$ cat src/rtl/adpll_pkg.sv
// Shared ADPLL constants and state encoding used by the reference generator,
// phase detector and DCO.
package adpll_pkg;

    localparam int PERIOD_W   = 10;
    localparam int MIN_PERIOD = 2;
    localparam int MIN_HIGH   = 1;

    typedef enum logic [1:0] {
        IDLE = 2'd0,
        HIGH = 2'd1,
        LOW  = 2'd2
    } state_t;

endpackage

$ cat src/rtl/ref_cfg_shadow.sv
// One-deep config shadow for the reference generator plus clamp arithmetic
// that turns the selected config into the effective period/high of the next period.
module ref_cfg_shadow #(
    parameter int PERIOD_W   = adpll_pkg::PERIOD_W,
    parameter int DEF_PERIOD = 100,
    parameter int DEF_HIGH   = 50
) (
    input  logic                clk,
    input  logic                rst_n,
    input  logic                idle,
    input  logic                start,
    input  logic                cfg_valid,
    output logic                cfg_ready,
    input  logic [PERIOD_W-1:0] cfg_period,
    input  logic [PERIOD_W-1:0] cfg_high,
    input  logic [PERIOD_W-1:0] cfg_shift,
    output logic [PERIOD_W-1:0] period_eff,
    output logic [PERIOD_W-1:0] high_eff
);
    import adpll_pkg::*;

    localparam int SW = PERIOD_W + 2;
    localparam logic signed [SW-1:0] P_MIN = SW'(MIN_PERIOD);
    localparam logic signed [SW-1:0] P_MAX = SW'((1 << PERIOD_W) - 1);
    localparam logic [PERIOD_W-1:0]  H_MIN = PERIOD_W'(MIN_HIGH);
    localparam logic [PERIOD_W-1:0]  ONE   = PERIOD_W'(1);

    logic                sh_valid;
    logic [PERIOD_W-1:0] sh_period, sh_high, sh_shift;
    logic [PERIOD_W-1:0] act_period, act_high, act_shift;
    logic                armed;

    logic                accept, bypass, load_sh, use_shift;
    logic [PERIOD_W-1:0] sel_period, sel_high, sel_shift;
    logic signed [SW-1:0] shift_ext, sum;

    assign cfg_ready = !sh_valid;
    assign accept    = cfg_valid && cfg_ready;
    assign bypass    = idle && accept;
    assign load_sh   = sh_valid && (start || idle);

    // Select what the period starting at this edge will use: a cfg arriving
    // straight into an idle block, a pending shadow, or the active set.
    always_comb begin
        sel_period = act_period;
        sel_high   = act_high;
        sel_shift  = act_shift;
        use_shift  = armed;
        if (bypass) begin
            sel_period = cfg_period;
            sel_high   = cfg_high;
            sel_shift  = cfg_shift;
            use_shift  = 1'b1;
        end else if (load_sh) begin
            sel_period = sh_period;
            sel_high   = sh_high;
            sel_shift  = sh_shift;
            use_shift  = 1'b1;
        end
    end

    // Two guard bits keep period+shift exact before clamping.
    always_comb begin
        shift_ext = '0;
        if (use_shift)
            shift_ext = $signed({{2{sel_shift[PERIOD_W-1]}}, sel_shift});
        sum = $signed({2'b00, sel_period}) + shift_ext;
        if (sum < P_MIN)
            period_eff = P_MIN[PERIOD_W-1:0];
        else if (sum > P_MAX)
            period_eff = P_MAX[PERIOD_W-1:0];
        else
            period_eff = sum[PERIOD_W-1:0];

        if (sel_high < H_MIN)
            high_eff = H_MIN;
        else if (sel_high > period_eff - ONE)
            high_eff = period_eff - ONE;
        else
            high_eff = sel_high;
    end

    always_ff @(posedge clk) begin
        if (!rst_n) begin
            sh_valid   <= 1'b0;
            sh_period  <= '0;
            sh_high    <= '0;
            sh_shift   <= '0;
            act_period <= PERIOD_W'(DEF_PERIOD);
            act_high   <= PERIOD_W'(DEF_HIGH);
            act_shift  <= '0;
            armed      <= 1'b0;
        end else begin
            if (bypass) begin
                act_period <= cfg_period;
                act_high   <= cfg_high;
                act_shift  <= cfg_shift;
                armed      <= !start;
            end else if (load_sh) begin
                act_period <= sh_period;
                act_high   <= sh_high;
                act_shift  <= sh_shift;
                armed      <= !start;
                sh_valid   <= 1'b0;
            end else if (start) begin
                armed      <= 1'b0;
            end

            if (accept && !idle) begin
                sh_period <= cfg_period;
                sh_high   <= cfg_high;
                sh_shift  <= cfg_shift;
                sh_valid  <= 1'b1;
            end
        end
    end

endmodule

$ cat src/rtl/ref_signal_gen.sv
// Programmable square-wave reference for the ADPLL phase detector: period/high
// set through a valid/ready port, with a one-shot signed shift for phase steps.
module ref_signal_gen #(
    parameter int PERIOD_W   = adpll_pkg::PERIOD_W,
    parameter int DEF_PERIOD = 100,
    parameter int DEF_HIGH   = 50
) (
    input  logic                clk,
    input  logic                rst_n,
    input  logic                en,
    input  logic                cfg_valid,
    output logic                cfg_ready,
    input  logic [PERIOD_W-1:0] cfg_period,
    input  logic [PERIOD_W-1:0] cfg_high,
    input  logic [PERIOD_W-1:0] cfg_shift,
    output logic                ref_signal,
    output logic                ref_rise,
    output logic [PERIOD_W-1:0] cur_period,
    output logic                busy
);
    import adpll_pkg::*;

    localparam logic [PERIOD_W-1:0] ONE = PERIOD_W'(1);

    state_t              state, next_state;
    logic                start;
    logic [PERIOD_W-1:0] cnt, cur_high;
    logic [PERIOD_W-1:0] period_eff, high_eff;

    ref_cfg_shadow #(
        .PERIOD_W   (PERIOD_W),
        .DEF_PERIOD (DEF_PERIOD),
        .DEF_HIGH   (DEF_HIGH)
    ) u_shadow (
        .clk        (clk),
        .rst_n      (rst_n),
        .idle       (state == IDLE),
        .start      (start),
        .cfg_valid  (cfg_valid),
        .cfg_ready  (cfg_ready),
        .cfg_period (cfg_period),
        .cfg_high   (cfg_high),
        .cfg_shift  (cfg_shift),
        .period_eff (period_eff),
        .high_eff   (high_eff)
    );

    assign busy = (state != IDLE);

    always_ff @(posedge clk) begin
        if (!rst_n) state <= IDLE;
        else        state <= next_state;
    end

    // start marks every entry to HIGH, i.e. a period boundary.
    always_comb begin
        next_state = state;
        start      = 1'b0;
        case (state)
            IDLE: if (en) begin
                next_state = HIGH;
                start      = 1'b1;
            end
            HIGH: if (cnt == cur_high - ONE) next_state = LOW;
            LOW: if (cnt == cur_period - ONE) begin
                if (en) begin
                    next_state = HIGH;
                    start      = 1'b1;
                end else begin
                    next_state = IDLE;
                end
            end
            default: next_state = IDLE;
        endcase
    end

    always_ff @(posedge clk) begin
        if (!rst_n) begin
            cnt        <= '0;
            cur_period <= PERIOD_W'(DEF_PERIOD);
            cur_high   <= PERIOD_W'(DEF_HIGH);
            ref_signal <= 1'b0;
            ref_rise   <= 1'b0;
        end else begin
            ref_rise   <= start;
            ref_signal <= (next_state == HIGH);
            if (start) begin
                cnt        <= '0;
                cur_period <= period_eff;
                cur_high   <= high_eff;
            end else if (state != IDLE) begin
                cnt <= cnt + ONE;
            end
        end
    end

endmodule

$ cat config.mk
export PLATFORM = ihp-sg13g2
export DESIGN_NAME = ref_signal_gen
export DESIGN_NICKNAME = d
export VERILOG_FILES = /design/src/rtl/adpll_pkg.sv /design/src/rtl/ref_cfg_shadow.sv /design/src/rtl/ref_signal_gen.sv
export SDC_FILE = /design/constraint.sdc
export NUM_CORES = 1
export LEC_CHECK = 0
export BUFFER_PORTS_ARGS = -buffer_cell sg13g2_buf_2
export CORE_ASPECT_RATIO = 0.6
export CORE_MARGIN = 24
export CORE_UTILIZATION = 27
export CTS_BUF_LIST = sg13g2_buf_16
export CTS_CLUSTER_DIAMETER = 150
export DETAILED_ROUTE_END_ITERATION = 8
export GPL_ROUTABILITY_DRIVEN = 0
export PLACE_DENSITY = 0.41
export SETUP_SLACK_MARGIN = 0.05
export SLEW_MARGIN = 20
export SYNTH_ARGS = -nofsm -noshare
export SYNTH_HDL_FRONTEND = slang
export SYNTH_SLANG_ARGS = --single-unit
$ cat constraint.sdc
create_clock -name clk -period 11.1 [get_ports clk]
set_input_delay 1.11 -clock clk [delete_from_list [all_inputs] [get_ports clk]]
set_output_delay 1.11 -clock clk [all_outputs]
set_load 0.01 [all_outputs]
# Word level (Yosys, flattened, before mapping)
# Cells that the tools add are included.
[classes]
div_mod_pow = 0
add_sub_neg = 5
shifts = 0
muxes = 27
n_mul = 0
n_lt_le_gt_ge = 4
n_eq_ne = 6
n_reduce_logical = 14
n_bitwise = 1
[op_table]
columns = ["operator", "n"]
rows = [
  ["$mux 10", 10],
  ["$sub 10x1->10 const B", 3],
  ["$eq 10x10->1", 2],
  ["$add 11x12->12", 1],
  ["$gt 12x11->1 const B", 1],
  ["$lt 12x3->1 const B", 1],
  ["$mux 12", 1],
  ["$mux 1", 11],
  ["$add 10x1->10 const B", 1],
  ["$gt 10x10->1", 1],
  ["$lt 10x1->1 const B", 1],
  ["$mux 2", 3],
  ["$pmux 2 s3", 1],
  ["$eq 2x1->1 const B", 2],
  ["$logic_and 1x1->1", 4],
  ["$reduce_bool 2->1", 2],
  ["$logic_not 1->1", 3],
  ["$reduce_bool 3->1", 1],
  ["$eq 2x2->1 const B", 1],
  ["$logic_not 2->1", 1],
  ["$ne 2x2->1 const B", 1],
  ["$pmux 1 s2", 1],
  ["$reduce_and 2->1", 1],
  ["$reduce_or 2->1", 1],
  ["2 further kinds", 2],
]
[totals]
mem_bits_ro = 0
latchBits = 0
word_cells = 71
n_memories = 0
ff_bits = 96
ram_bits = 0

# Longest topological paths before layout
# Gate-level depths: netlist (run 1).
[depth]
ltp_word = 17
depth_mapped = 26

# Cells and area by module
# From an unflattened synthesis (run 1), not the netlist that was laid out.
[unflattened]
hier_cells = 948
hier_area_um2 = 13543.6
[modules_own_cells]
columns = ["mod", "instances", "seq_area_each_um2", "cells_per_inst", "area_per_inst_um2"]
rows = [
  ["ref_cfg_shadow", 1, 3037.3, 711, 9664.4],
  ["ref_signal_gen", 1, 1616.6, 237, 3879.1],
]

# Worst setup path after synthesis (run 1)
# Ideal clock, no wire load.
[synth_timing]
path_type = "input port to flip-flop"
start = "input en"
end = "register cur_high[6]"
required_ps = 10962
path_slack_ps = 7107
n_path_buf = 5
cell_stages = 23
setup_time_ps = 138
arrival_time_ps = 3855
cell_sequence = "nor2b_1 > nand2_1 > nor2_2 > nand3_1 > buf_4 > buf_4 > a221oi_1 > nor4_2 > or3_1 > a21o_2 > a21o_1 > a221oi_1 > buf_2 > and3_2 > buf_8 > mux2_2 > xnor2_1 > o21ai_1 > and2_1 > buf_8 > a21o_2 > a21oi_2 > a221oi_1"
[synth_between]
elab_chain_len = 16
elab_cells_between_ends = 24
[synth_lines]
columns = ["element", "line_no", "rtl"]
rows = [
  ["start: declaration", "ref_signal_gen.sv:10", "input logic en,"],
  ["$mux 1 (*)", "ref_signal_gen.sv:60, ref_signal_gen.sv:66", ""],
  ["$mux 1", "ref_signal_gen.sv:65", "LOW: if (cnt == cur_period - ONE) begin"],
  ["$pmux 1 s2 (*)", "ref_signal_gen.sv:59", "case (state)"],
  ["$logic_or 1x1->1", "ref_cfg_shadow.sv:40", "assign load_sh = sh_valid && (start || idle);"],
  ["$logic_and 1x1->1", "ref_cfg_shadow.sv:40", ""],
  ["$mux 10 / $mux 1 (equally long branches)", "ref_cfg_shadow.sv:54", "end else if (load_sh) begin"],
  ["$mux 10 / $mux 1 (equally long branches)", "ref_cfg_shadow.sv:49", "if (bypass) begin"],
  ["$mux 12", "ref_cfg_shadow.sv:65", "if (use_shift)"],
  ["$add 11x12->12", "ref_cfg_shadow.sv:67", "sum = $signed({2'b00, sel_period}) + shift_ext;"],
  ["$gt 12x11->1", "ref_cfg_shadow.sv:70", "else if (sum > P_MAX)"],
  ["$mux 10", "ref_cfg_shadow.sv:70", ""],
  ["$mux 10", "ref_cfg_shadow.sv:68", "if (sum < P_MIN)"],
  ["$sub 10x1->10", "ref_cfg_shadow.sv:77, ref_cfg_shadow.sv:78", ""],
  ["$gt 10x10->1", "ref_cfg_shadow.sv:77", "else if (sel_high > period_eff - ONE)"],
  ["$mux 10", "ref_cfg_shadow.sv:77", ""],
  ["$mux 10", "ref_cfg_shadow.sv:75", "if (sel_high < H_MIN)"],
  ["end signal: assignment", "ref_signal_gen.sv:81", "cur_high <= PERIOD_W'(DEF_HIGH);"],
  ["end signal: assignment", "ref_signal_gen.sv:90", "cur_high <= high_eff;"],
  ["end: declaration", "ref_signal_gen.sv:27", "logic [PERIOD_W-1:0] cnt, cur_high;"],
]
# Every way passes the cells marked *; elsewhere a longest branch is shown, timed or not.
# A chain may end at the register's enable or synchronous reset.

# Worst setup path in the final report (run 1)
[layout_timing]
start = "input cfg_valid"
end = "register cur_high[6]"
[layout_between]
elab_chain_len = 12
elab_cells_between_ends = 17
[layout_lines]
columns = ["element", "line_no", "rtl"]
rows = [
  ["start: declaration", "ref_signal_gen.sv:11", "input logic cfg_valid,"],
  ["$logic_and 1x1->1 (*)", "ref_cfg_shadow.sv:38", "assign accept = cfg_valid && cfg_ready;"],
  ["$logic_and 1x1->1 (*)", "ref_cfg_shadow.sv:39", "assign bypass = idle && accept;"],
  ["$mux 10 / $mux 1 (equally long branches)", "ref_cfg_shadow.sv:49", ""],
  ["$mux 12", "ref_cfg_shadow.sv:65", ""],
  ["$add 11x12->12", "ref_cfg_shadow.sv:67", ""],
  ["$gt 12x11->1", "ref_cfg_shadow.sv:70", ""],
  ["$mux 10", "ref_cfg_shadow.sv:70", ""],
  ["$mux 10", "ref_cfg_shadow.sv:68", ""],
  ["$sub 10x1->10", "ref_cfg_shadow.sv:77, ref_cfg_shadow.sv:78", ""],
  ["$gt 10x10->1", "ref_cfg_shadow.sv:77", ""],
  ["$mux 10", "ref_cfg_shadow.sv:77", ""],
  ["$mux 10 (*)", "ref_cfg_shadow.sv:75", ""],
]
# Marks and branches as above.

==> impl_results.html, run 1 <==
<table>
<tr><th>Metric</th><th>Value</th></tr>
<tr><th colspan="2">Status</th></tr>
<tr><td>Run status</td><td>finished, violations left</td></tr>
<tr><td>Failing checks</td><td>max-fanout violations</td></tr>
<tr><th colspan="2">Detailed routing</th></tr>
<tr><td>Final antenna-violating net count</td><td>0</td></tr>
<tr><td>Initial DRC count</td><td>~250</td></tr>
<tr><td>Avg WL per Cell</td><td>33.2 um</td></tr>
<tr><td>Number of DRC violations after detailed routing</td><td>0</td></tr>
<tr><td>First drt pass iteration count</td><td>4</td></tr>
<tr><td>Total vias in the final route</td><td>~7400</td></tr>
<tr><td>Via density per instance</td><td>6.43</td></tr>
<tr><td>Detailed Route WL</td><td>approximately 38000 um</td></tr>
<tr><th colspan="2">STA</th></tr>
<tr><td>Part of the cycle the worst path needs</td><td>between 40% and 50%</td></tr>
<tr><td>Final count of hold timing violations</td><td>0</td></tr>
<tr><td>Pins over their fanout limit</td><td>1</td></tr>
<tr><td>Slew headroom</td><td>between 70% and 80%</td></tr>
<tr><td>Number of failing setup endpoints in the final timing report</td><td>0</td></tr>
<tr><td>Actual slew at the worst max-slew pin</td><td>0.506 ns</td></tr>
<tr><td>Post-layout minimum cycle time</td><td>about 5.2 ns</td></tr>
<tr><td>Fin Clk Skew</td><td>roughly 0.0055 ns</td></tr>
<tr><td>RSZ-0062 raised after global routing</td><td>no</td></tr>
<tr><td>Fin. max-slew vios</td><td>0</td></tr>
<tr><td>Maximum clock rate</td><td>roughly 190 MHz</td></tr>
<tr><td>Setup TNS</td><td>0 ns</td></tr>
<tr><th colspan="2">Global routing</th></tr>
<tr><td>GRT Util Overall</td><td>under 10%</td></tr>
<tr><td>Largest net degree at the start of global routing</td><td>17</td></tr>
<tr><td>Remaining Overflow, GRT</td><td>0</td></tr>
<tr><td>Initial antenna violation count</td><td>0</td></tr>
<tr><td>Vias in the first global route</td><td>~8000</td></tr>
<tr><td>First-pass GRT wire length</td><td>between 50000 and 60000 um</td></tr>
<tr><th colspan="2">Floorplan</th></tr>
<tr><td>IO Count</td><td>48</td></tr>
<tr><td>Core Region</td><td>0.0512 sq mm</td></tr>
<tr><td>Row count</td><td>46</td></tr>
<tr><td>Well-tap cell count</td><td>0</td></tr>
<tr><td>Full die area</td><td>0.0771 sq mm</td></tr>
<tr><td>Die X</td><td>343 um</td></tr>
<tr><td>Initial core utilization</td><td>between 20 and 30%</td></tr>
<tr><td>Die span in y</td><td>225 um</td></tr>
<tr><th colspan="2">Final layout</th></tr>
<tr><td>Fin nets</td><td>between 1000 and 1500</td></tr>
<tr><td>Post-layout instance area</td><td>between 0.015 and 0.02 sq mm</td></tr>
<tr><td>Layout cell share with drive strength beyond 1</td><td>under 10%</td></tr>
<tr><td>Filler Cells Inserted</td><td>between 3000 and 4000</td></tr>
<tr><td>Layout Area Growth over Synthesis</td><td>9.18%</td></tr>
<tr><td>Number of non-filler instances in the completed layout</td><td>~1200</td></tr>
<tr><td>Antenna diode count</td><td>0</td></tr>
<tr><th colspan="2">CTS</th></tr>
<tr><td>Max H-tree Level</td><td>4</td></tr>
<tr><td>CTS tree</td><td>done</td></tr>
<tr><td>Post-CTS Setup Bufs</td><td>0</td></tr>
<tr><td>Clock latency at the later pin of the worst-skew pair</td><td>about 0.23 ns</td></tr>
<tr><td>Count of clock tree sinks</td><td>between 90 and 100</td></tr>
<tr><td>Longest Clk Path Bufs</td><td>2</td></tr>
<tr><td>Root buffer selected by CTS</td><td>sg13g2_buf_16</td></tr>
<tr><td># resized after CTS</td><td>0</td></tr>
<tr><td>Number of buffers created by CTS</td><td>17</td></tr>
<tr><td>Reg clk slew, reported paths</td><td>0.03 ns</td></tr>
<tr><td>Hold Buf Count CTS</td><td>0</td></tr>
<tr><th colspan="2">Setup path</th></tr>
<tr><td>CP Max Fanout</td><td>8</td></tr>
<tr><td>Critical path class</td><td>in -&gt; reg</td></tr>
<tr><td>Beginning of the worst register-to-register path</td><td>cur_period[0]$_SDFFE_PN0P_</td></tr>
<tr><td>Data arrival time at the worst-slack endpoint</td><td>5.33 ns</td></tr>
<tr><td>Data required time of the worst path</td><td>between 10 and 15 ns</td></tr>
<tr><td>First element of the critical path</td><td>cfg_valid</td></tr>
<tr><td>Kind of end point of the critical path</td><td>register</td></tr>
<tr><td>Startpoint type of the worst setup path</td><td>primary input</td></tr>
<tr><th colspan="2">Synth</th></tr>
<tr><td>Count of warnings emitted by yosys</td><td>1</td></tr>
<tr><td>Synth Flop Type</td><td>sg13g2_dfrbpq_1</td></tr>
<tr><td>Share of Yosys cell area claimed by the top area cell type</td><td>33.1%</td></tr>
<tr><td>Average cell area after synthesis</td><td>between 10 and 15 sq um</td></tr>
<tr><td>Cell area after technology mapping</td><td>~0.014 sq mm</td></tr>
<tr><td>Top cells by area, synth</td><td>sg13g2_dfrbpq_1, sg13g2_a21oi_1, sg13g2_o21ai_1</td></tr>
<tr><td>Count of cell types in the netlist</td><td>between 40 and 50</td></tr>
<tr><td>Flops &amp; latches, synth</td><td>95</td></tr>
<tr><td>Share of the yosys chip area belonging to registers</td><td>33.1%</td></tr>
<tr><td>Cell accounting for the most synthesized area</td><td>sg13g2_dfrbpq_1</td></tr>
<tr><td>Post-Syn Instances</td><td>1020</td></tr>
<tr><th colspan="2">Power and ir drop</th></tr>
<tr><td>Clock power frac</td><td>a little under a third</td></tr>
<tr><td>Part of the power in registers</td><td>45.7%</td></tr>
<tr><td>Total internal power</td><td>a little over 0.0008 W</td></tr>
<tr><td>Power per cell area</td><td>slightly above 70 mW/mm^2</td></tr>
<tr><td>Proportion of total power due to net switching</td><td>26.9%</td></tr>
<tr><td>Reported leakage power</td><td>approximately 2300 nW</td></tr>
<tr><td>Combinational share of power</td><td>a little under a quarter</td></tr>
<tr><td>Worst VDD drop</td><td>1.85 mV</td></tr>
<tr><td>Power, Total</td><td>about 0.0011 W</td></tr>
<tr><td>Net switching power</td><td>approximately 0.0003 W</td></tr>
<tr><th colspan="2">Min path</th></tr>
<tr><td>Launch point of the worst hold path</td><td>u_shadow.act_shift[9]$_SDFF_PN0_</td></tr>
<tr><td>Class of the tightest hold or removal check</td><td>reg -&gt; reg</td></tr>
<tr><th colspan="2">Placed design</th></tr>
<tr><td>Post-detailed-placement half-perimeter wirelength</td><td>roughly 31000 um</td></tr>
<tr><td>Buffers on Ports</td><td>47</td></tr>
<tr><td>Post-DP Area</td><td>around 0.015 sq mm</td></tr>
<tr><td>Placed instance count</td><td>approximately 1100</td></tr>
<tr><th colspan="2">Run</th></tr>
<tr><td>Maximum Capacitance Violations</td><td>0</td></tr>
</table>
-- layout by cell type (no fill, tap or decap), drive strengths merged, types with 11 or more instances in the layout --
master and n:
a21o 44, a21oi 101, a221oi 37, a22oi 24, and2 32, and3 14, buf 134, dfrbpq 95
inv 35, mux2 27, nand2 115, nand2b 21, nand3 39, nand4 13, nor2 90, nor2b 11
nor3 29, nor4 20, o21ai 92, or2 16, tiehi 95, xnor2 26, xor2 13
-- metrics by stage --
step | worst slack (ns) | util (%) | hold slack (ns)
after floorplan | 7.11 | - | 0.273
after global placement | 5.73 | 28.5 | 0.294
after detailed placement | 5.70 | 28.5 | 0.291
after CTS | 5.94 | 30.0 | 0.298
after global routing | 5.53 | 30.0 | 0.313
final | 5.85 | 30.0 | 0.298
-- worst max-delay path, cell delays in order --
cell and delay (ns):
sg13g2_buf_2 0.06, sg13g2_nand2b_1 0.21, sg13g2_nor2_2 0.10, sg13g2_buf_1 0.21, sg13g2_buf_1 0.21, sg13g2_buf_1 0.21, sg13g2_buf_1 0.20, sg13g2_buf_1 0.20
sg13g2_mux2_1 0.20, sg13g2_mux2_1 0.23, sg13g2_xnor2_1 0.19, sg13g2_or4_1 0.17, sg13g2_a21o_1 0.11, sg13g2_a21o_1 0.22, sg13g2_buf_1 0.18, sg13g2_buf_1 0.16
sg13g2_nand2_2 0.12, sg13g2_xnor2_1 0.12, sg13g2_or4_1 0.20, sg13g2_nand3_1 0.06, sg13g2_nand4_1 0.33, sg13g2_nor2_1 0.27, sg13g2_nor3_2 0.10, sg13g2_a221oi_1 0.14
-- logic make-up after synthesis --
group                  after synthesis  share of synthesized area [%]
AO/OA/AOI/OAI                      298                           22.5
buffers and inverters              130                           9.15
XOR/XNOR                            39                           4.02
AND/OR/NAND/NOR                    430                           27.7
other                                1                         0.0516
multiplexers                        27                           3.49
flip-flops                          95                           33.1
-- area by class of cell --
class,instances,area [sq um],area share (%)
clock buffer,17,771,5.02
clock inverter,1,5.44,0.0354
inverter,34,187,1.22
multi-input combinational,794,8120,52.9
sequential,95,4650,30.3
tie,95,689,4.49
timing repair buffer,117,934,6.08
-- synth_stat cells, drive strengths merged (5+ instances only) --
library cell  instances
nand2               115
a21oi               101
buf                  95
dfrbpq               95
o21ai                92
nor2                 90
a21o                 44
nand3                39
a221oi               37
inv                  34
and2                 32
nor3                 29
mux2                 27
xnor2                26
a22oi                24
nand2b               21
nor4                 20
or2                  16
and3                 14
nand4                13
xor2                 13
nor2b                11
or3                   9
or4                   9
and4                  7
nand3b                5
-- power groups by stage --
| stage | clock [W] | combinational [W] | sequential, W |
|---|---|---|---|
| after global placement | 0 | 0.000267 | 0.000512 |
| final | 0.000338 | 0.000266 | 0.000508 |
| after CTS | 0.000344 | 0.000265 | 0.000508 |
| after detailed placement | 0 | 0.000263 | 0.000512 |
| after global routing | 0.000356 | 0.000296 | 0.000511 |
| after floorplan | 0 | 0.000213 | 0.000504 |
-- state kept, by name, summed over array words and instances, names as in the netlist --
register             flops
u_shadow.act_period     10
cur_period              10
u_shadow.act_shift      10
ref_rise                 1
cur_high                10
cnt                     10
u_shadow.sh_high        10
u_shadow.sh_period      10
u_shadow.armed           1
u_shadow.act_high       10
u_shadow.sh_valid        1
u_shadow.sh_shift       10
state                    2
-- final timing paths --
path,end,slack (ns),cells past startpoint
setup / recovery,cur_high[6]$_SDFFE_PN0P_,5.85,24
hold / removal,u_shadow.act_shift[9]$_SDFF_PN0_,0.30,2
setup reg to reg,cur_high[6]$_SDFFE_PN0P_,6.17,20
hold reg to reg,u_shadow.act_shift[9]$_SDFF_PN0_,0.30,2
-- layer usage --
layer | GRT usage [%] | wire length (um) | vias to the layer above
Metal1 | - | - | 3834
Metal2 | 12.3 | 16200 | 3519
Metal3 | 13.8 | 21600 | 55
Metal4 | 0 | 441 | 2
Metal5 | 0 | 75 | -
No activity file was read; power rests on OpenSTA's default activity.
==> run 2, diff against run 1 <==
--- a/config.mk
+++ b/config.mk
@@ -5,6 +5,7 @@
 export SDC_FILE = /design/constraint.sdc
 export NUM_CORES = 1
 export LEC_CHECK = 0
+export ABC_AREA = 1
 export BUFFER_PORTS_ARGS = -buffer_cell sg13g2_buf_2
 export CORE_ASPECT_RATIO = 0.6
 export CORE_MARGIN = 24
@@ -13,7 +14,7 @@
 export CTS_CLUSTER_DIAMETER = 150
 export DETAILED_ROUTE_END_ITERATION = 8
 export GPL_ROUTABILITY_DRIVEN = 0
-export PLACE_DENSITY = 0.41
+export PLACE_DENSITY = 0.42
 export SETUP_SLACK_MARGIN = 0.05
 export SLEW_MARGIN = 20
 export SYNTH_ARGS = -nofsm -noshare
==> constraint.sdc (replaced) <==
create_clock -name clk -period 5.03 [get_ports clk]
set_input_delay 0.503 -clock clk [delete_from_list [all_inputs] [get_ports clk]]
set_output_delay 0.503 -clock clk [all_outputs]
set_load 0.01 [all_outputs]
==> impl_results.html, run 2 <==
<table>
<tr><th>Metric</th><th>Value</th></tr>
<tr><th colspan="2">Final layout</th></tr>
<tr><td>Layout cell share with drive strength beyond 1</td><td>a little over an eighth</td></tr>
<tr><td>Layout Area Growth over Synthesis</td><td>21.1%</td></tr>
<tr><td>Utilization after layout</td><td>between 30% and 40%</td></tr>
<tr><td>Combined flip-flop and latch cell area</td><td>roughly 0.0047 sq mm</td></tr>
<tr><td>Fin nets</td><td>1063</td></tr>
<tr><td>Number of non-filler instances in the completed layout</td><td>~1000</td></tr>
<tr><td>Filler Cells Inserted</td><td>~2700</td></tr>
<tr><td>Commonest cells after routing, fill and taps aside</td><td>sg13g2_nand2_1, sg13g2_inv_1, sg13g2_tiehi</td></tr>
<tr><td>Multi-input gate area</td><td>0.00527 sq mm</td></tr>
<tr><td>Commonest non-fill, non-tap cell in the layout</td><td>sg13g2_nand2_1</td></tr>
<tr><td>Antenna diode count</td><td>0</td></tr>
<tr><th colspan="2">Global routing</th></tr>
<tr><td>Remaining Overflow, GRT</td><td>0</td></tr>
<tr><td>Initial antenna violation count</td><td>0</td></tr>
<tr><td>Largest net degree at the start of global routing</td><td>17</td></tr>
<tr><td>First-pass GRT wire length</td><td>between 30000 and 40000 um</td></tr>
<tr><td>Vias in the first global route</td><td>~6000</td></tr>
<tr><td>GRT Util Overall</td><td>approximately 5.4%</td></tr>
<tr><th colspan="2">Synth</th></tr>
<tr><td>Post-Syn Instances</td><td>824</td></tr>
<tr><td>Most frequent cell after synthesis</td><td>sg13g2_nand2_1</td></tr>
<tr><td>Top cells by area, synth</td><td>sg13g2_dfrbpq_1, sg13g2_nand2_1, sg13g2_inv_1</td></tr>
<tr><td>Cell area after technology mapping</td><td>approximately 0.011 sq mm</td></tr>
<tr><td>Average cell area after synthesis</td><td>about 13 sq um</td></tr>
<tr><td>Cell accounting for the most synthesized area</td><td>sg13g2_dfrbpq_1</td></tr>
<tr><td>Share of Yosys cell area claimed by the top area cell type</td><td>between 40% and 50%</td></tr>
<tr><td>Synth Flop Type</td><td>sg13g2_dfrbpq_1</td></tr>
<tr><td>Flops &amp; latches, synth</td><td>95</td></tr>
<tr><td>Share of the yosys chip area belonging to registers</td><td>43.0%</td></tr>
<tr><td>Post-synth top cells</td><td>sg13g2_nand2_1, sg13g2_inv_1, sg13g2_dfrbpq_1, sg13g2_a21oi_1, sg13g2_o21ai_1</td></tr>
<tr><td>Count of cell types in the netlist</td><td>35</td></tr>
<tr><td>Count of warnings emitted by yosys</td><td>1</td></tr>
<tr><th colspan="2">Power and ir drop</th></tr>
<tr><td>Worst VDD drop</td><td>about 3 mV</td></tr>
<tr><td>Power per cell area</td><td>approximately 190 mW/mm^2</td></tr>
<tr><td>Power, Total</td><td>0.00244 W</td></tr>
<tr><td>Reported leakage power</td><td>~1700 nW</td></tr>
<tr><th colspan="2">Setup path</th></tr>
<tr><td>Data required time of the worst path</td><td>5.13 ns</td></tr>
<tr><td>Cell at the slowest stage of the critical path</td><td>sg13g2_nand4_1</td></tr>
<tr><td>CP Max Fanout</td><td>6</td></tr>
<tr><td>Reg2Reg Setup Slack</td><td>0.37 ns</td></tr>
<tr><td>Startpoint type of the worst setup path</td><td>register</td></tr>
<tr><td>Beginning of the worst register-to-register path</td><td>cur_period[1]$_SDFFE_PN0P_</td></tr>
<tr><td>Critical path class</td><td>reg -&gt; reg</td></tr>
<tr><td>Worst R2R Path Depth</td><td>48</td></tr>
<tr><td>Kind of end point of the critical path</td><td>register</td></tr>
<tr><td>Critical R2R Capture</td><td>cur_high[3]$_SDFFE_PN0P_</td></tr>
<tr><td>Top cell by count, worst path</td><td>sg13g2_nand2_2</td></tr>
<tr><td>Data arrival time at the worst-slack endpoint</td><td>about 4.8 ns</td></tr>
<tr><td>CP peak stage delay</td><td>roughly 0.27 ns</td></tr>
<tr><th colspan="2">Floorplan</th></tr>
<tr><td>Initial core utilization</td><td>between 20 and 30%</td></tr>
<tr><td>IO Count</td><td>48</td></tr>
<tr><td>Full die area</td><td>0.0623 sq mm</td></tr>
<tr><td>Core Region</td><td>between 0.03 and 0.04 sq mm</td></tr>
<tr><td>Well-tap cell count</td><td>0</td></tr>
<tr><td>Row count</td><td>40</td></tr>
<tr><td>Die X</td><td>between 300 and 400 um</td></tr>
<tr><td>Die span in y</td><td>slightly above 200 um</td></tr>
<tr><th colspan="2">STA</th></tr>
<tr><td>Maximum clock rate</td><td>214 MHz</td></tr>
<tr><td>Fin Clk Skew</td><td>between 0.01 and 0.015 ns</td></tr>
<tr><td>Slew headroom</td><td>85.1%</td></tr>
<tr><td>Number of failing setup endpoints in the final timing report</td><td>0</td></tr>
<tr><td>Fin. max-slew vios</td><td>0</td></tr>
<tr><td>Actual slew at the worst max-slew pin</td><td>roughly 0.37 ns</td></tr>
<tr><td>Part of the cycle the worst path needs</td><td>just over 90%</td></tr>
<tr><td>RSZ-0062 raised after global routing</td><td>yes</td></tr>
<tr><td>Pins over their fanout limit</td><td>1</td></tr>
<tr><td>Final count of hold timing violations</td><td>0</td></tr>
<tr><td>Post-layout minimum cycle time</td><td>4.66 ns</td></tr>
<tr><th colspan="2">Detailed routing</th></tr>
<tr><td>Initial DRC count</td><td>between 200 and 250</td></tr>
<tr><td>Via density per instance</td><td>about 5.3</td></tr>
<tr><td>Avg WL per Cell</td><td>approximately 24 um</td></tr>
<tr><td>Total vias in the final route</td><td>~5400</td></tr>
<tr><td>Detailed Route WL</td><td>~25000 um</td></tr>
<tr><td>Final antenna-violating net count</td><td>0</td></tr>
<tr><td>First drt pass iteration count</td><td>4</td></tr>
<tr><td>Number of DRC violations after detailed routing</td><td>0</td></tr>
<tr><th colspan="2">Placed design</th></tr>
<tr><td>Post-detailed-placement half-perimeter wirelength</td><td>~20000 um</td></tr>
<tr><td>Placed instance count</td><td>a little under 1000</td></tr>
<tr><td>Buffers on Ports</td><td>47</td></tr>
<tr><th colspan="2">Min path</th></tr>
<tr><td>Hold Path Depth</td><td>2</td></tr>
<tr><td>Launch point of the worst hold path</td><td>u_shadow.sh_shift[9]$_SDFFE_PN0P_</td></tr>
<tr><td>Class of the tightest hold or removal check</td><td>reg -&gt; reg</td></tr>
<tr><td>Hold Path Sink</td><td>u_shadow.sh_shift[9]$_SDFFE_PN0P_</td></tr>
<tr><th colspan="2">CTS</th></tr>
<tr><td>Longest Clk Path Bufs</td><td>2</td></tr>
<tr><td>Root buffer selected by CTS</td><td>sg13g2_buf_16</td></tr>
<tr><td>Reg clk slew, reported paths</td><td>around 0.03 ns</td></tr>
<tr><td>Number of buffers created by CTS</td><td>17</td></tr>
<tr><td>Max H-tree Level</td><td>4</td></tr>
<tr><td>CTS tree</td><td>done</td></tr>
<tr><td>Clock latency at the later pin of the worst-skew pair</td><td>approximately 0.23 ns</td></tr>
<tr><td>Count of clock tree sinks</td><td>95</td></tr>
<tr><th colspan="2">Run</th></tr>
<tr><td>Maximum Capacitance Violations</td><td>0</td></tr>
<tr><th colspan="2">Status</th></tr>
<tr><td>Failing checks</td><td>max-fanout violations</td></tr>
<tr><td>Run status</td><td>finished, violations left</td></tr>
</table>
## run 2: cell types whose count changed in the layout (fill, tap and decap cells not counted), sizes merged, moves of 28 or more
cell / change
a221oi: -36
a21oi: -34
nand2: +60
a21o: -39
o21ai: -28
inv: +83
## run 2: layout make-up
type                            count  area share [%]
Tie cell                           95            5.26
Sequential cell                    95            35.5
Multi-Input combinational cell    576            40.2
Timing Repair Buffer              127            8.10
Inverter                          117            5.02
Clock buffer                       17            5.88
Clock inverter                      1          0.0415
## run 2: kinds of logic after synthesis
group / Yosys count / synth area share [%]
other: 1 / 0.0670
AOI/OAI and AO/OA: 153 / 13.4
buffers and inverters: 152 / 8.90
DFF: 95 / 43.0
xor gates and xnor gates: 28 / 3.75
and+or+nand+nor: 395 / 30.9
## run 2: stage by stage
step / setup slack (ns) / instance area (sq um) / setup TNS [ns] / hold slack [ns]
3_5_place_dp: 0.0692 / 12000 / 0 / 0.286
4_1_cts: 0.0970 / 12800 / 0 / 0.294
3_3_place_gp: 0.102 / 12000 / 0 / 0.288
6_report: 0.366 / 13100 / 0 / 0.288
5_1_grt: -0.112 / 13100 / -0.759 / 0.308
2_1_floorplan: 1.07 / 11500 / 0 / 0.270
## run 2: worst max-delay path by stage
stage	startpoint	endpoint	slack (ns)	cells past startpoint
2_1_floorplan	cur_period[0]$_SDFFE_PN0P_	cur_high[4]$_SDFFE_PN1P_	1.07	44
3_3_place_gp	cur_period[0]$_SDFFE_PN0P_	cur_high[3]$_SDFFE_PN0P_	0.10	47
3_5_place_dp	cur_period[0]$_SDFFE_PN0P_	cur_high[3]$_SDFFE_PN0P_	0.07	47
4_1_cts	cur_period[0]$_SDFFE_PN0P_	cur_high[3]$_SDFFE_PN0P_	0.1	48
5_1_grt	cur_period[1]$_SDFFE_PN0P_	cur_high[5]$_SDFFE_PN1P_	-0.11	47
6_report	cur_period[1]$_SDFFE_PN0P_	cur_high[3]$_SDFFE_PN0P_	0.37	48
## run 2: power by group
| part | total, W | switching (W) | internal [W] |
|---|---|---|---|
| registers | 0.00114 | 0.0000265 | 0.00111 |
| logic | 0.000571 | 0.000356 | 0.000215 |
| clock network | 0.000733 | 0.000244 | 0.000488 |
| total | 0.00244 | 0.000627 | 0.00181 |
## run 2: layer usage
| metal | routed length, um | global-route usage, % | vias to the layer above |
|---|---|---|---|
| Metal1 | - | - | 3017 |
| Metal2 | 10500 | 10.0 | 2359 |
| Metal3 | 13900 | 11.2 | 32 |
| Metal4 | 191 | 0 | 2 |
| Metal5 | 6 | 0 | - |
## run 2: worst max-delay path: cells and delay by family (launching register included)
kind / cells / cell delay [ns]
simple gates: 39 / 3.28
flops: 1 / 0.20
compound gates: 5 / 0.60
buf+inv: 4 / 0.45
## run 2: repair_timing
item,4_1_cts,5_1_grt
gates cloned,0,0
endpoints found under the setup margin,1,9
setup buffers,1,23
pin swaps,1,23
hold buffers,0,0
gates resized for setup,0,25
==> run 3, diff against run 2 <==
--- a/config.mk
+++ b/config.mk
@@ -7,6 +7,8 @@
 export LEC_CHECK = 0
 export ABC_AREA = 1
 export BUFFER_PORTS_ARGS = -buffer_cell sg13g2_buf_2
+export CELL_PAD_IN_SITES_DETAIL_PLACEMENT = 0
+export CELL_PAD_IN_SITES_GLOBAL_PLACEMENT = 2
 export CORE_ASPECT_RATIO = 0.6
 export CORE_MARGIN = 24
 export CORE_UTILIZATION = 27
@@ -14,7 +16,7 @@
 export CTS_CLUSTER_DIAMETER = 150
 export DETAILED_ROUTE_END_ITERATION = 8
 export GPL_ROUTABILITY_DRIVEN = 0
-export PLACE_DENSITY = 0.42
+export PLACE_DENSITY = 0.61
 export SETUP_SLACK_MARGIN = 0.05
 export SLEW_MARGIN = 20
 export SYNTH_ARGS = -nofsm -noshare
==> impl_results.html, run 3 (synthesis gave the netlist of run 2 again) <==
<table>
<tr><th>Metric</th><th>Value</th></tr>
<tr><th colspan="2">Status</th></tr>
<tr><td>Run status</td><td>finished, violations left</td></tr>
<tr><td>Failing checks</td><td>max-fanout violations</td></tr>
<tr><th colspan="2">CTS</th></tr>
<tr><td>Max H-tree Level</td><td>4</td></tr>
<tr><td>Reg clk slew, reported paths</td><td>0.03 ns</td></tr>
<tr><td>Count of clock tree sinks</td><td>95</td></tr>
<tr><td>Number of buffers created by CTS</td><td>17</td></tr>
<tr><td>Root buffer selected by CTS</td><td>sg13g2_buf_16</td></tr>
<tr><td>Longest Clk Path Bufs</td><td>2</td></tr>
<tr><td>Clock latency at the later pin of the worst-skew pair</td><td>0.22 ns</td></tr>
<tr><td>CTS tree</td><td>done</td></tr>
<tr><th colspan="2">Floorplan</th></tr>
<tr><td>Well-tap cell count</td><td>0</td></tr>
<tr><td>Initial core utilization</td><td>around 28%</td></tr>
<tr><td>Row count</td><td>40</td></tr>
<tr><td>Full die area</td><td>0.0623 sq mm</td></tr>
<tr><td>IO Count</td><td>48</td></tr>
<tr><td>Core Region</td><td>0.0390 sq mm</td></tr>
<tr><td>Die X</td><td>between 300 and 400 um</td></tr>
<tr><td>Die span in y</td><td>~200 um</td></tr>
<tr><th colspan="2">Setup path</th></tr>
<tr><td>Startpoint type of the worst setup path</td><td>register</td></tr>
<tr><td>Cell at the slowest stage of the critical path</td><td>sg13g2_dfrbpq_1</td></tr>
<tr><td>Data required time of the worst path</td><td>slightly above 5 ns</td></tr>
<tr><td>Top cell by count, worst path</td><td>sg13g2_nand2_2</td></tr>
<tr><td>CP peak stage delay</td><td>~0.20 ns</td></tr>
<tr><td>CP Max Fanout</td><td>7</td></tr>
<tr><td>Kind of end point of the critical path</td><td>register</td></tr>
<tr><td>Data arrival time at the worst-slack endpoint</td><td>just under 5 ns</td></tr>
<tr><td>Critical path class</td><td>reg -&gt; reg</td></tr>
<tr><th colspan="2">Run</th></tr>
<tr><td>Maximum Capacitance Violations</td><td>0</td></tr>
<tr><th colspan="2">Detailed routing</th></tr>
<tr><td>First drt pass iteration count</td><td>4</td></tr>
<tr><td>Final antenna-violating net count</td><td>0</td></tr>
<tr><td>Initial DRC count</td><td>168</td></tr>
<tr><td>Number of DRC violations after detailed routing</td><td>0</td></tr>
<tr><td>Detailed Route WL</td><td>25000 um</td></tr>
<tr><td>Total vias in the final route</td><td>about 5400</td></tr>
<tr><td>Avg WL per Cell</td><td>24.1 um</td></tr>
<tr><td>Via density per instance</td><td>around 5.2</td></tr>
<tr><th colspan="2">Global routing</th></tr>
<tr><td>Remaining Overflow, GRT</td><td>0</td></tr>
<tr><td>Largest net degree at the start of global routing</td><td>17</td></tr>
<tr><td>GRT Util Overall</td><td>under 10%</td></tr>
<tr><td>Vias in the first global route</td><td>5757</td></tr>
<tr><td>Initial antenna violation count</td><td>0</td></tr>
<tr><td>First-pass GRT wire length</td><td>37400 um</td></tr>
<tr><th colspan="2">Final layout</th></tr>
<tr><td>Fin nets</td><td>~1100</td></tr>
<tr><td>Utilization after layout</td><td>between 30% and 40%</td></tr>
<tr><td>Layout cell share with drive strength beyond 1</td><td>about an eighth</td></tr>
<tr><td>Antenna diode count</td><td>0</td></tr>
<tr><td>Layout Area Growth over Synthesis</td><td>21.7%</td></tr>
<tr><td>Commonest cells after routing, fill and taps aside</td><td>sg13g2_nand2_1, sg13g2_inv_1, sg13g2_tiehi</td></tr>
<tr><td>Commonest non-fill, non-tap cell in the layout</td><td>sg13g2_nand2_1</td></tr>
<tr><th colspan="2">STA</th></tr>
<tr><td>Final count of hold timing violations</td><td>0</td></tr>
<tr><td>Setup ws final</td><td>between 0.2 and 0.3 ns</td></tr>
<tr><td>Part of the cycle the worst path needs</td><td>between 90% and 100%</td></tr>
<tr><td>RSZ-0062 raised after global routing</td><td>yes</td></tr>
<tr><td>Fin. max-slew vios</td><td>0</td></tr>
<tr><td>Actual slew at the worst max-slew pin</td><td>~0.66 ns</td></tr>
<tr><td>Post-layout minimum cycle time</td><td>between 4 and 5 ns</td></tr>
<tr><td>Number of failing setup endpoints in the final timing report</td><td>0</td></tr>
<tr><td>Pins over their fanout limit</td><td>1</td></tr>
<tr><td>Hold slack</td><td>roughly 0.29 ns</td></tr>
<tr><td>Fin Clk Skew</td><td>0.00663 ns</td></tr>
<tr><td>Slew headroom</td><td>73.7%</td></tr>
<tr><td>Setup TNS</td><td>0 ns</td></tr>
<tr><td>Maximum clock rate</td><td>approximately 210 MHz</td></tr>
<tr><th colspan="2">Power and ir drop</th></tr>
<tr><td>Power per cell area</td><td>186 mW/mm^2</td></tr>
<tr><td>Reported leakage power</td><td>roughly 1700 nW</td></tr>
<tr><td>Worst VDD drop</td><td>4.24 mV</td></tr>
<tr><td>Power, Total</td><td>0.00245 W</td></tr>
<tr><th colspan="2">Min path</th></tr>
<tr><td>Class of the tightest hold or removal check</td><td>reg -&gt; reg</td></tr>
<tr><th colspan="2">Placed design</th></tr>
<tr><td>Post-place setup slack</td><td>0.119 ns</td></tr>
<tr><td>Buffers on Ports</td><td>between 40 and 50</td></tr>
<tr><td>Post-detailed-placement half-perimeter wirelength</td><td>roughly 20000 um</td></tr>
</table>
## run 3: cell types whose count changed in the layout (fill, tap and decap cells not counted), sizes merged
cell  change
buf      +11
## run 3: layout make-up
cell class	count	area [sq um]
sequential	95	4660
timing repair buffer	138	1140
inverter	117	657
multi-input combinational	576	5260
clock buffer	17	771
tie	95	689
clock inverter	1	5.44
fill	2682	25900
## run 3: final timing paths
kind | slack, ns | cells past startpoint | from | to
hold / removal | 0.29 | 2 | u_shadow.sh_high[9]$_SDFFE_PN0P_ | u_shadow.sh_high[9]$_SDFFE_PN0P_
hold reg to reg | 0.29 | 2 | u_shadow.sh_high[9]$_SDFFE_PN0P_ | u_shadow.sh_high[9]$_SDFFE_PN0P_
setup reg to reg | 0.27 | 46 | cur_period[2]$_SDFFE_PN1P_ | cur_high[0]$_SDFFE_PN0P_
setup / recovery | 0.27 | 46 | cur_period[2]$_SDFFE_PN1P_ | cur_high[0]$_SDFFE_PN0P_
## run 3: what timing repair did
item / CTS / global route
setup endpoints to repair: 0 / 9
resized for setup: 0 / 25
endpoints found under the hold margin: 0 / 0
setup buffers: 0 / 42
hold buffers: 0 / 0
## run 3: per-layer routing
layer,global-route usage (%),routed length (um)
Metal3,11.4,14100
Metal5,0,0
Metal4,0,60
Metal2,9.58,10900
## run 3: per-stage QoR
stage	instance area (sq um)	std cells
after floorplan	11500	918
after global placement	12000	979
after detailed placement	12000	979
after CTS	12800	997
after global routing	13200	1039
final	13200	1039
## run 3: power by group
part	switching, W	internal (W)
sequential	0.0000246	0.00111
combinational	0.000358	0.000221
clock	0.000248	0.000488
total	0.000631	0.00182
## run 3: critical path, delay by kind of cell (launching register included)
| kind | cells | cell delay [ns] |
|---|---|---|
| buffers and inverters | 8 | 0.87 |
| and+or+nand+nor | 34 | 3.01 |
| AOI/OAI and AO/OA | 3 | 0.45 |
| xor gates and xnor gates | 1 | 0.12 |
| DFF | 1 | 0.20 |
